<file path="src/rtl/riscv_pkg.sv">
// Shared RISC-V encodings used by the writeback stage and the load-alignment logic.
package riscv_pkg;

    // Writeback source indices into the packed source array
    localparam int WB_LD  = 0;
    localparam int WB_ALU = 1;
    localparam int WB_PC4 = 2;
    localparam int WB_CSR = 3;

    // Load funct3 encodings
    localparam logic [2:0] F3_LB  = 3'b000;
    localparam logic [2:0] F3_LH  = 3'b001;
    localparam logic [2:0] F3_LW  = 3'b010;
    localparam logic [2:0] F3_LBU = 3'b100;
    localparam logic [2:0] F3_LHU = 3'b101;

    typedef enum logic {
        WB_EMPTY = 1'b0,
        WB_FULL  = 1'b1
    } wb_state_e;

endpackage

</file>
<file path="src/rtl/wb_stage_if.sv">
// Memory-stage to writeback-stage bundle, including the register-file write port.
interface wb_stage_if #(
    parameter int XLEN    = 32,
    parameter int NUM_SRC = 4,
    parameter int SEL_W   = $clog2(NUM_SRC)
);
    logic                          in_valid;
    logic                          in_ready;
    logic                          flush;
    logic [NUM_SRC-1:0][XLEN-1:0]  src_data;
    logic [SEL_W-1:0]              wb_sel;
    logic [2:0]                    ld_funct3;
    logic [1:0]                    ld_addr_lo;
    logic [4:0]                    rd_addr;
    logic                          rd_we;
    logic                          rf_ready;
    logic                          out_valid;
    logic                          rf_we;
    logic [4:0]                    rf_waddr;
    logic [XLEN-1:0]               rf_wdata;
    logic                          ld_misalign;

    // Upstream side: memory stage plus register-file readiness
    modport master (
        output in_valid, flush, src_data, wb_sel, ld_funct3, ld_addr_lo,
               rd_addr, rd_we, rf_ready,
        input  in_ready, out_valid, rf_we, rf_waddr, rf_wdata, ld_misalign
    );

    modport slave (
        input  in_valid, flush, src_data, wb_sel, ld_funct3, ld_addr_lo,
               rd_addr, rd_we, rf_ready,
        output in_ready, out_valid, rf_we, rf_waddr, rf_wdata, ld_misalign
    );
endinterface

</file>
<file path="src/rtl/wb_stage_load_align.sv">
// Combinational load alignment: byte/half/word extraction, sign/zero extension
// and misalignment detection. Also used by the cache-bypass path.
module load_align
    import riscv_pkg::*;
#(
    parameter int XLEN = 32
) (
    input  logic [XLEN-1:0] raw_i,
    input  logic [2:0]      funct3_i,
    input  logic [1:0]      addr_lo_i,
    output logic [XLEN-1:0] data_o,
    output logic            misalign_o
);
    logic [7:0]  byte_v;
    logic [15:0] half_v;
    logic [31:0] word_v;

    assign byte_v = raw_i[{addr_lo_i, 3'b000} +: 8];
    assign half_v = addr_lo_i[1] ? raw_i[31:16] : raw_i[15:0];
    assign word_v = raw_i[31:0];

    always_comb begin
        // NOTE: every output gets a default first so no path through the case infers a latch.
        data_o     = raw_i;
        misalign_o = 1'b0;
        case (funct3_i)
            F3_LB:  data_o = XLEN'($signed(byte_v));
            F3_LBU: data_o = XLEN'(byte_v);
            F3_LH: begin
                misalign_o = addr_lo_i[0];
                data_o     = XLEN'($signed(half_v));
            end
            F3_LHU: begin
                misalign_o = addr_lo_i[0];
                data_o     = XLEN'(half_v);
            end
            F3_LW: begin
                misalign_o = (addr_lo_i != 2'd0);
                data_o     = XLEN'($signed(word_v));
            end
            default: data_o = raw_i;
        endcase
        // A misaligned access never exposes partial data downstream
        if (misalign_o) data_o = '0;
    end

endmodule

</file>
<file path="src/rtl/wb_stage.sv">
// Registered writeback stage: source select, load alignment, x0 suppression,
// back-pressure from the register-file port and flush.
module wb_stage
    import riscv_pkg::*;
#(
    parameter int XLEN    = 32,
    parameter int NUM_SRC = 4,
    parameter int SEL_W   = $clog2(NUM_SRC),
    parameter int LD_SRC  = 0
) (
    input  logic        clk,
    input  logic        rst,
    wb_stage_if.slave   bus
);
    wb_state_e       state_q, state_d;
    logic            full;
    logic            accept;

    logic            we_q, we_d;
    logic            mis_q, mis_d;
    logic [4:0]      waddr_q, waddr_d;
    logic [XLEN-1:0] wdata_q, wdata_d;

    logic [SEL_W-1:0] sel;
    logic [XLEN-1:0]  sel_word;
    logic [XLEN-1:0]  la_data;
    logic             la_mis;
    logic             is_ld;
    logic [XLEN-1:0]  res_data;
    logic             res_mis;
    logic             res_we;

    assign full   = (state_q == WB_FULL);
    assign accept = bus.in_valid && bus.in_ready && !bus.flush;

    load_align #(.XLEN(XLEN)) u_load_align (
        .raw_i      (bus.src_data[LD_SRC]),
        .funct3_i   (bus.ld_funct3),
        .addr_lo_i  (bus.ld_addr_lo),
        .data_o     (la_data),
        .misalign_o (la_mis)
    );

    // Result computation; out-of-range selects yield zero but still write
    always_comb begin
        sel      = bus.wb_sel;
        sel_word = '0;
        for (int i = 0; i < NUM_SRC; i++) begin
            if (int'(sel) == i) sel_word = bus.src_data[i];
        end
        is_ld    = (int'(sel) == LD_SRC);
        res_data = is_ld ? la_data : sel_word;
        res_mis  = is_ld && la_mis;
        res_we   = bus.rd_we && (bus.rd_addr != 5'd0) && !res_mis;
    end

    // State register
    always_ff @(posedge clk) begin
        // NOTE: sequential state uses non-blocking assignments so all registers update from pre-edge values.
        if (rst) state_q <= WB_EMPTY;
        else     state_q <= state_d;
    end

    // Next-state logic; rst is handled in the register, flush outranks accept
    always_comb begin
        state_d = state_q;
        if (bus.flush)         state_d = WB_EMPTY;
        else if (accept)       state_d = WB_FULL;
        else if (bus.rf_ready) state_d = WB_EMPTY;
    end

    // Output logic; in_ready is the only combinational output
    always_comb begin
        bus.out_valid = full;
        bus.in_ready  = !rst && (!full || bus.rf_ready);
    end

    // Datapath next values: hold by default
    always_comb begin
        we_d    = we_q;
        mis_d   = mis_q;
        waddr_d = waddr_q;
        wdata_d = wdata_q;
        if (bus.flush) begin
            we_d  = 1'b0;
            mis_d = 1'b0;
        end else if (accept) begin
            we_d    = res_we;
            mis_d   = res_mis;
            waddr_d = bus.rd_addr;
            wdata_d = res_data;
        end else if (full && bus.rf_ready) begin
            we_d = 1'b0;
        end
    end

    always_ff @(posedge clk) begin
        if (rst) begin
            we_q    <= 1'b0;
            mis_q   <= 1'b0;
            waddr_q <= '0;
            wdata_q <= '0;
        end else begin
            we_q    <= we_d;
            mis_q   <= mis_d;
            waddr_q <= waddr_d;
            wdata_q <= wdata_d;
        end
    end

    assign bus.rf_we       = we_q;
    assign bus.ld_misalign = mis_q;
    assign bus.rf_waddr    = waddr_q;
    assign bus.rf_wdata    = wdata_q;

endmodule

</file>
<file path="src/flat_wrapper.sv">
// flat-port wrapper written by rule: the top's interface ports become plain ports
module wb_stage_flat import riscv_pkg::*;
#(
    parameter int XLEN    = 32,
    parameter int NUM_SRC = 4,
    parameter int SEL_W   = $clog2(NUM_SRC),
    parameter int LD_SRC  = 0
)
  (clk, rst, bus_in_valid, bus_flush, bus_src_data, bus_wb_sel, bus_ld_funct3, bus_ld_addr_lo, bus_rd_addr, bus_rd_we, bus_rf_ready, bus_in_ready, bus_out_valid, bus_rf_we, bus_rf_waddr, bus_rf_wdata, bus_ld_misalign);
  wb_stage_if #(.XLEN(XLEN), .NUM_SRC(NUM_SRC), .SEL_W(SEL_W)) bus_i ();
  input  logic clk;
  input  logic rst;
  input wire logic [$bits(bus_i.in_valid)-1:0] bus_in_valid;
  input wire logic [$bits(bus_i.flush)-1:0] bus_flush;
  input wire logic [$bits(bus_i.src_data)-1:0] bus_src_data;
  input wire logic [$bits(bus_i.wb_sel)-1:0] bus_wb_sel;
  input wire logic [$bits(bus_i.ld_funct3)-1:0] bus_ld_funct3;
  input wire logic [$bits(bus_i.ld_addr_lo)-1:0] bus_ld_addr_lo;
  input wire logic [$bits(bus_i.rd_addr)-1:0] bus_rd_addr;
  input wire logic [$bits(bus_i.rd_we)-1:0] bus_rd_we;
  input wire logic [$bits(bus_i.rf_ready)-1:0] bus_rf_ready;
  output wire logic [$bits(bus_i.in_ready)-1:0] bus_in_ready;
  output wire logic [$bits(bus_i.out_valid)-1:0] bus_out_valid;
  output wire logic [$bits(bus_i.rf_we)-1:0] bus_rf_we;
  output wire logic [$bits(bus_i.rf_waddr)-1:0] bus_rf_waddr;
  output wire logic [$bits(bus_i.rf_wdata)-1:0] bus_rf_wdata;
  output wire logic [$bits(bus_i.ld_misalign)-1:0] bus_ld_misalign;
  assign bus_i.in_valid = bus_in_valid;
  assign bus_i.flush = bus_flush;
  assign bus_i.src_data = bus_src_data;
  assign bus_i.wb_sel = bus_wb_sel;
  assign bus_i.ld_funct3 = bus_ld_funct3;
  assign bus_i.ld_addr_lo = bus_ld_addr_lo;
  assign bus_i.rd_addr = bus_rd_addr;
  assign bus_i.rd_we = bus_rd_we;
  assign bus_i.rf_ready = bus_rf_ready;
  assign bus_in_ready = bus_i.in_ready;
  assign bus_out_valid = bus_i.out_valid;
  assign bus_rf_we = bus_i.rf_we;
  assign bus_rf_waddr = bus_i.rf_waddr;
  assign bus_rf_wdata = bus_i.rf_wdata;
  assign bus_ld_misalign = bus_i.ld_misalign;
  wb_stage #(.XLEN(XLEN), .NUM_SRC(NUM_SRC), .SEL_W(SEL_W), .LD_SRC(LD_SRC)) u_core (.clk(clk), .rst(rst), .bus(bus_i));
endmodule
</file>
<file path="config.mk">
export PLATFORM = asap7
export DESIGN_NAME = wb_stage_flat
export DESIGN_NICKNAME = d
export VERILOG_FILES = /design/src/rtl/riscv_pkg.sv /design/src/rtl/wb_stage_if.sv /design/src/rtl/wb_stage_load_align.sv /design/src/rtl/wb_stage.sv /design/src/flat_wrapper.sv
export SDC_FILE = /design/constraint.sdc
export NUM_CORES = 1
export LEC_CHECK = 0
export ABC_CLOCK_PERIOD_IN_PS = 180
export BUFFER_PORTS_ARGS = -buffer_cell BUFx2_ASAP7_75t_R
export CAP_MARGIN = 10
export CORE_MARGIN = 1
export CORE_UTILIZATION = 44
export CORNER = BC
export DETAILED_ROUTE_END_ITERATION = 12
export GPL_TIMING_DRIVEN = 0
export HOLD_SLACK_MARGIN = 8.0
export MAX_ROUTING_LAYER = M5
export PLACE_DENSITY_LB_ADDON = 0.05
export SYNTH_ARGS = -nofsm -noshare
export SYNTH_HDL_FRONTEND = slang
export SYNTH_SLANG_ARGS = --single-unit
</file>
<file path="constraint.sdc">
# times in ps, capacitances in fF
create_clock -name clk -period 180 [get_ports clk]
set_input_delay 18 -clock clk [delete_from_list [all_inputs] [get_ports clk]]
set_output_delay 18 -clock clk [all_outputs]
set_load 2 [all_outputs]
</file>
==> results of run 1 <==
## per-layer routing
| metal | GRT usage | share of wire |
|---|---|---|
| M7 | - | 0 |
| M6 | - | 0 |
| M5 | 0.0602 | 0.082 |
| M4 | 0.0483 | 0.11 |
| M3 | 0.215 | 0.44 |
| M2 | 0.246 | 0.37 |
## metrics by stage
| step | cell area (sq um) | util |
|---|---|---|
| 3_3_place_gp | 66.9 | 0.592 |
| 4_1_cts | 71.6 | 0.633 |
| 6_report | 73.3 | 0.648 |
| 2_1_floorplan | 51.2 | - |
| 3_5_place_dp | 66.9 | 0.592 |
| 5_1_grt | 73.3 | 0.648 |
## power by group
group | switching, mW | leakage, nW | internal [mW]
registers | 0.00644 | 6.54 | 0.356
clock network | 0.124 | 1.11 | 0.181
logic | 0.168 | 40.3 | 0.218
## state kept, by name, indices dropped and copies added, names as in the netlist
signal / count
u_core.bus.rf_waddr: 5
u_core.bus.rf_we: 1
u_core.bus.out_valid: 1
u_core.bus.ld_misalign: 1
u_core.bus.rf_wdata: 32
## cell usage after synthesis
cell	instances
AND2x2	67
AND3x1	1
AND4x1	2
AO21x1	45
AO221x1	38
AO22x1	1
AO32x1	7
AOI21x1	3
AOI221x1	8
AOI22x1	1
BUFx2	34
BUFx6f	3
DFFHQNx1	40
INVx1	64
INVx2	1
NAND2x1	11
NOR2x1	8
NOR3x1	1
OA211x2	10
OA21x2	61
OA221x2	1
OA31x2	16
OAI21x1	3
OAI22x1	1
OR2x2	7
OR3x1	6
OR4x1	3
OR5x1	1
## timing repair
action,in CTS,in global routing
endpoints found under the setup margin,38,34
cloned,0,2
pin swaps,1,4
gates resized for setup,6,10
hold buffers,41,5
hold endpoints to repair,34,5
setup buffers,2,10
## worst register-to-register path: stages (launching register included)
cell and delay (ps):
DFFHQNx1 43, NOR2x1 16, OR4x2 39, BUFx3 21, AO221x1 26, OA21x2 18, OA31x2 19
## layout make-up
cell class                      count  area [sq um]
Fill cell                         664          39.8
Timing Repair Buffer              244          18.0
Clock buffer                        7          1.18
Multi-Input combinational cell    302          33.7
Clock inverter                      1        0.0729
Buffer                             37          3.54
Sequential cell                    40          11.7
Tap cell                           78          2.27
Inverter                           65          2.86
## kinds of logic (layout without fill, tap and decap cells)
| family | count (synthesis) | count (layout) |
|---|---|---|
| buf+inv | 102 | 354 |
| compound gates | 195 | 195 |
| simple gates | 107 | 107 |
| flops | 40 | 40 |
## layout by cell type (no fill, tap or decap), drive strengths merged
master	synthesis	final
AND3	1	1
AOI22	1	1
OR4	3	3
OA21	61	61
OA221	1	1
DFFHQN	40	40
AO32	7	7
AND4	2	2
NAND2	11	11
NOR2	8	8
OA31	16	16
OR3	6	6
OR2	7	7
AND2	67	67
OAI21	3	3
INV	65	66
NOR3	1	1
AOI221	8	8
AOI21	3	3
OA211	10	10
OAI22	1	1
AO21	45	45
AO22	1	1
AO221	38	38
OR5	1	1
BUF	37	288
## how the worst min path moves through the flow
stage / startpoint / endpoint / slack, ps / cells after the start
finish: bus_src_data[60] / u_core.bus.rf_wdata[28]$_SDFFE_PP0P_ / 8 / 3
global route: bus_src_data[13] / u_core.bus.rf_wdata[13]$_SDFFE_PP0P_ / 8 / 4
CTS: bus_src_data[53] / u_core.bus.rf_wdata[21]$_SDFFE_PP0P_ / 8 / 3
detailed placement: bus_in_valid / u_core.bus.out_valid$_SDFFE_PP0P_ / 37 / 2
global placement: bus_in_valid / u_core.bus.out_valid$_SDFFE_PP0P_ / 38 / 2
floorplan: bus_in_valid / u_core.bus.out_valid$_SDFFE_PP0P_ / 24 / 1
==> results_dict.tcl, run 1 <==
set metrics [dict create \
    status "finished, violations left" \
    violations "setup timing" \
    synth_comb_area_leader "compound AO/OA/AOI/OAI gates" \
    clkTransAtPathRegs_ps 20 \
    cts_root_buf "BUFx4" \
    drive_gt1_frac 0.651 \
    via_per_inst 6.73 \
    cts_buffers 5 \
    synthesis.area_sq_um 51.1 \
    slew_headroom 0.817 \
    fin_skew_ps 2.16 \
    yosys.area_share.simple 0.186 \
    cp-startpoint "u_core.bus.out_valid$_SDFFE_PP0P_" \
    antenna_left 0 \
    pin_count 187 \
    wl_um 1600 \
    powerDensity_nw_per_um2 14400 \
    cp.depth 6 \
    final_nets 841 \
    fin_cells 774 \
    routabilityCongestion 0.654 \
    slowest_stage "DFFHQNx1" \
    drc_errors 0 \
    power_mw 1.05 \
    io_buffers 184 \
    cts.path.max_buffers 2 \
    initial_core_util 0.452 \
    grt_pass1_wl_um 2410 \
    synth_nets 590 \
    hold_violations 0 \
    wl_m4_um 178 \
    tritoncts "built" \
    place_ws_ps -26.2 \
    syn_to_final_growth_pct 43.3 \
    htree_levels 2 \
    cts.sinks 40 \
    arrival_ps 225 \
    drt_iter0_drc 137 \
    worst_hold_slack_ps 8.26 \
    dr.pass1.iters 4 \
    tightest_slew_ps 58.6 \
    slew_violations 0 \
    maxCapViolCount 0 \
    wl_m3_um 698 \
    r2r-start "u_core.bus.out_valid$_SDFFE_PP0P_" \
    avgSynthCellArea_sq_um 0.115 \
    crit_type "flip-flop to flip-flop" \
    die_w_um 12.8 \
    min_period_over_period 1.01 \
    setup_tns_ps -6.68 \
    netlist_instances 444 \
    wl_per_cell_um 2.07 \
    reg2reg_depth 6 \
    coreArea_sq_um 113 \
    dp_hpwl_um 1260 \
    clock.fmax_mhz 5510 \
    rsz0062_at_grt "true" \
    dp_cells 706 \
    reg2reg_slack_ps -1 \
    power.leakage_nw 48.0 \
    cp.required_ps 224 \
    endpoint "u_core.bus.rf_wdata[25]$_SDFFE_PP0P_" \
    synthAdderAreaFrac 0 \
    rows 39 \
    yosysTopAreaCell "DFFHQNx1" \
    yosysWarnings 1 \
    path_cells "NOR2x1 > OR4x2 > BUFx3 > AO221x1 > OA21x2 > OA31x2" \
    max-vdd-ir-drop_mv 7.42 \
    critPathBufInv 1 \
    seq_area_frac_synth 0.228 \
    hold_path_class "input port to flip-flop" \
    synth_area_leaders "DFFHQNx1 (23%), OA21x2 (12%), AND2x2 (11%)" \
    min_period_ps 181 \
    synth_seq_cells 40 \
    die_h_um 12.8 \
    synth_xor_area_frac 0 \
    vias 5208 \
    crit_family "compound AO/OA/AOI/OAI gates" \
    synth_top_area_frac 0.228 \
    synth_cell_types 28 \
    cpPeakStageDelay_ps 43 \
    m2Wirelength_um 592 \
    antennaDiodeCount 0 \
    grt_max_degree 14 \
    cp_max_fo 4 \
    grt_usage 0.150 \
    worstSetupEndpointType "flip-flop" \
    startpoint_type "flip-flop" \
    die_area_sq_um 163 \
    insertion_delay_ps 43 \
    worst_slack_ps -1.48 \
    setup_viol 9 \
    grt_pass1_vias 5069 \
    r2r-end "u_core.bus.rf_wdata[25]$_SDFFE_PP0P_" \
    grt-ovfl-total 0 \
    synth_compound_area_frac 0.473 \
]
No activity file was read; power rests on OpenSTA's default activity.
==> inputs of run 2 (changes only) <==
SKIP_LAST_GASP = 1   (was default)
==> run 2 against run 1 <==
The flow still finishes with violations (setup timing). Critical endpoint unchanged. Clock power about the same. Sequential share of layout area unchanged. Sequential cell count unchanged. Largest cell class unchanged. Global-route usage about the same. Utilization unchanged. Die area unchanged. Power up 0.12%. Critical path depth unchanged. Critical path type unchanged.
==> results_dict.tcl, run 2 (synthesized netlist as in run 1, its figures left out) <==
set metrics [dict create \
    crit_type "flip-flop to flip-flop" \
    vias 5270 \
    routabilityCongestion 0.654 \
    cpPeakStageDelay_ps 43 \
    crit_family "compound AO/OA/AOI/OAI gates" \
    wl_um 1600 \
    cts.path.max_buffers 2 \
    drive_gt1_frac 0.651 \
    antennaDiodeCount 0 \
    die_area_sq_um 163 \
    hold_violations 0 \
    die_w_um 12.8 \
    layout_common_cells "BUFx2 (257), AND2x2 (67), INVx1 (64)" \
    clkTransAtPathRegs_ps 19 \
    tightest_slew_ps 58.7 \
    dr.pass1.iters 4 \
    grt_pass1_wl_um 2400 \
    powerDensity_nw_per_um2 14400 \
    final_cell_area_sq_um 73.3 \
    hold_path_class "input port to flip-flop" \
    final_nets 841 \
    via_per_inst 6.81 \
    max-vdd-ir-drop_mv 7.42 \
    fin_skew_ps 2.20 \
    grt_pass1_vias 5066 \
    cp_max_fo 4 \
    critPathBufInv 1 \
    cts_buffers 5 \
    rsz0062_at_grt "true" \
    final_util 0.648 \
    initial_core_util 0.452 \
    drt_iter0_drc 120 \
    insertion_delay_ps 43 \
    grt_max_degree 14 \
    startpoint_type "flip-flop" \
    slew_headroom 0.816 \
    arrival_ps 225 \
    reg2reg_slack_ps -1 \
    worst_slack_ps -1.33 \
    cts_root_buf "BUFx4" \
    wl_per_cell_um 2.07 \
    die_h_um 12.8 \
    cts.sinks 40 \
    syn_to_final_growth_pct 43.3 \
    maxCapViolCount 0 \
    hold_start "bus_src_data[12]" \
    antenna_left 0 \
    placed_area_sq_um 66.9 \
    htree_levels 2 \
    drc_errors 0 \
    setup_viol 10 \
    r2r-end "u_core.bus.rf_wdata[25]$_SDFFE_PP0P_" \
    min_period_ps 181 \
    dp_hpwl_um 1260 \
    grt_usage 0.150 \
    final_common_cell "BUFx2" \
    fin_cells 774 \
    reg2reg_depth 6 \
    hold_path_end "u_core.bus.rf_wdata[12]$_SDFFE_PP0P_" \
    cp.required_ps 224 \
    dp_cells 706 \
    violations "setup timing" \
    coreArea_sq_um 113 \
    num-fill-cells 664 \
    pin_count 187 \
    slew_violations 0 \
    status "finished, violations left" \
    worstSetupEndpointType "flip-flop" \
    rows 39 \
    worstHoldPathCells 4 \
    grt-ovfl-total 0 \
    slowest_stage "DFFHQNx1" \
    clock.fmax_mhz 5510 \
    largest_reg_flops 32 \
    tritoncts "built" \
    power.leakage_nw 48.0 \
    min_period_over_period 1.01 \
    io_buffers 184 \
    path_cells "NOR2x1 > OR4x2 > BUFx3 > AO221x1 > OA21x2 > OA31x2" \
    place_ws_ps -26.2 \
    r2r-start "u_core.bus.out_valid$_SDFFE_PP0P_" \
    power_mw 1.05 \
]
-- run 2: cell counts in the layout (fill, tap and decap cells not counted) --
No cell type changed its count.
-- run 2: routing by layer --
layer,vias up,wire [um],track usage
M7,-,0,-
M5,0,132,0.0602
M4,120,175,0.0483
M3,371,698,0.215
M2,2695,597,0.246
M1,2084,-,-
M6,0,0,-
-- run 2: how the worst max path moves through the flow --
stage,endpoint,from,cells after the start
final,u_core.bus.rf_wdata[25]$_SDFFE_PP0P_,u_core.bus.out_valid$_SDFFE_PP0P_,6
after global routing,u_core.bus.rf_wdata[25]$_SDFFE_PP0P_,u_core.bus.out_valid$_SDFFE_PP0P_,6
after CTS,u_core.bus.rf_wdata[15]$_SDFFE_PP0P_,u_core.bus.out_valid$_SDFFE_PP0P_,7
after detailed placement,u_core.bus.rf_wdata[24]$_SDFFE_PP0P_,bus_ld_addr_lo[1],7
after global placement,u_core.bus.rf_wdata[24]$_SDFFE_PP0P_,bus_ld_addr_lo[1],7
after floorplan,u_core.bus.rf_wdata[15]$_SDFFE_PP0P_,u_core.bus.out_valid$_SDFFE_PP0P_,7
-- run 2: report_power, final --
part           switching, mW  internal, mW  total (mW)
Sequential           0.00644         0.356       0.363
Combinational          0.168         0.218       0.386
Clock                  0.125         0.181       0.305
Total                  0.299         0.755        1.05
-- run 2: stage by stage --
step | hold WS, ps | setup TNS, ps
after global placement | 37.7 | -536
after detailed placement | 37.3 | -538
final | 7.96 | -7.04
after floorplan | 23.6 | -0.324
after global routing | 8.02 | -103
after CTS | 8.09 | -4.93
-- run 2: final cells by class --
cell class | count | area, sq um | area share
buffer | 37 | 3.54 | 0.0483
clock inverter | 1 | 0.0729 | 0.000994
clock buffer | 7 | 1.18 | 0.0161
sequential | 40 | 11.7 | 0.159
inverter | 65 | 2.86 | 0.0390
multi-input combinational | 302 | 33.7 | 0.460
tap | 78 | 2.27 | 0.0310
timing repair buffer | 244 | 18.0 | 0.245
-- run 2: repair_timing --
item                       in CTS  in global routing
hold buffers                   41                  5
pin swaps                       1                  4
setup buffers                   2                 10
setup endpoints to repair      38                 31
hold endpoints to repair       34                  5
cloned                          0                  2
gates resized for setup         5                 11
-- run 2: worst register-to-register path, stage delays in order, from the launching register on --
cell      delay (ps)
DFFHQNx1          43
NOR2x1            16
OR4x2             39
BUFx3             21
AO221x1           26
OA21x2            18
OA31x2            19
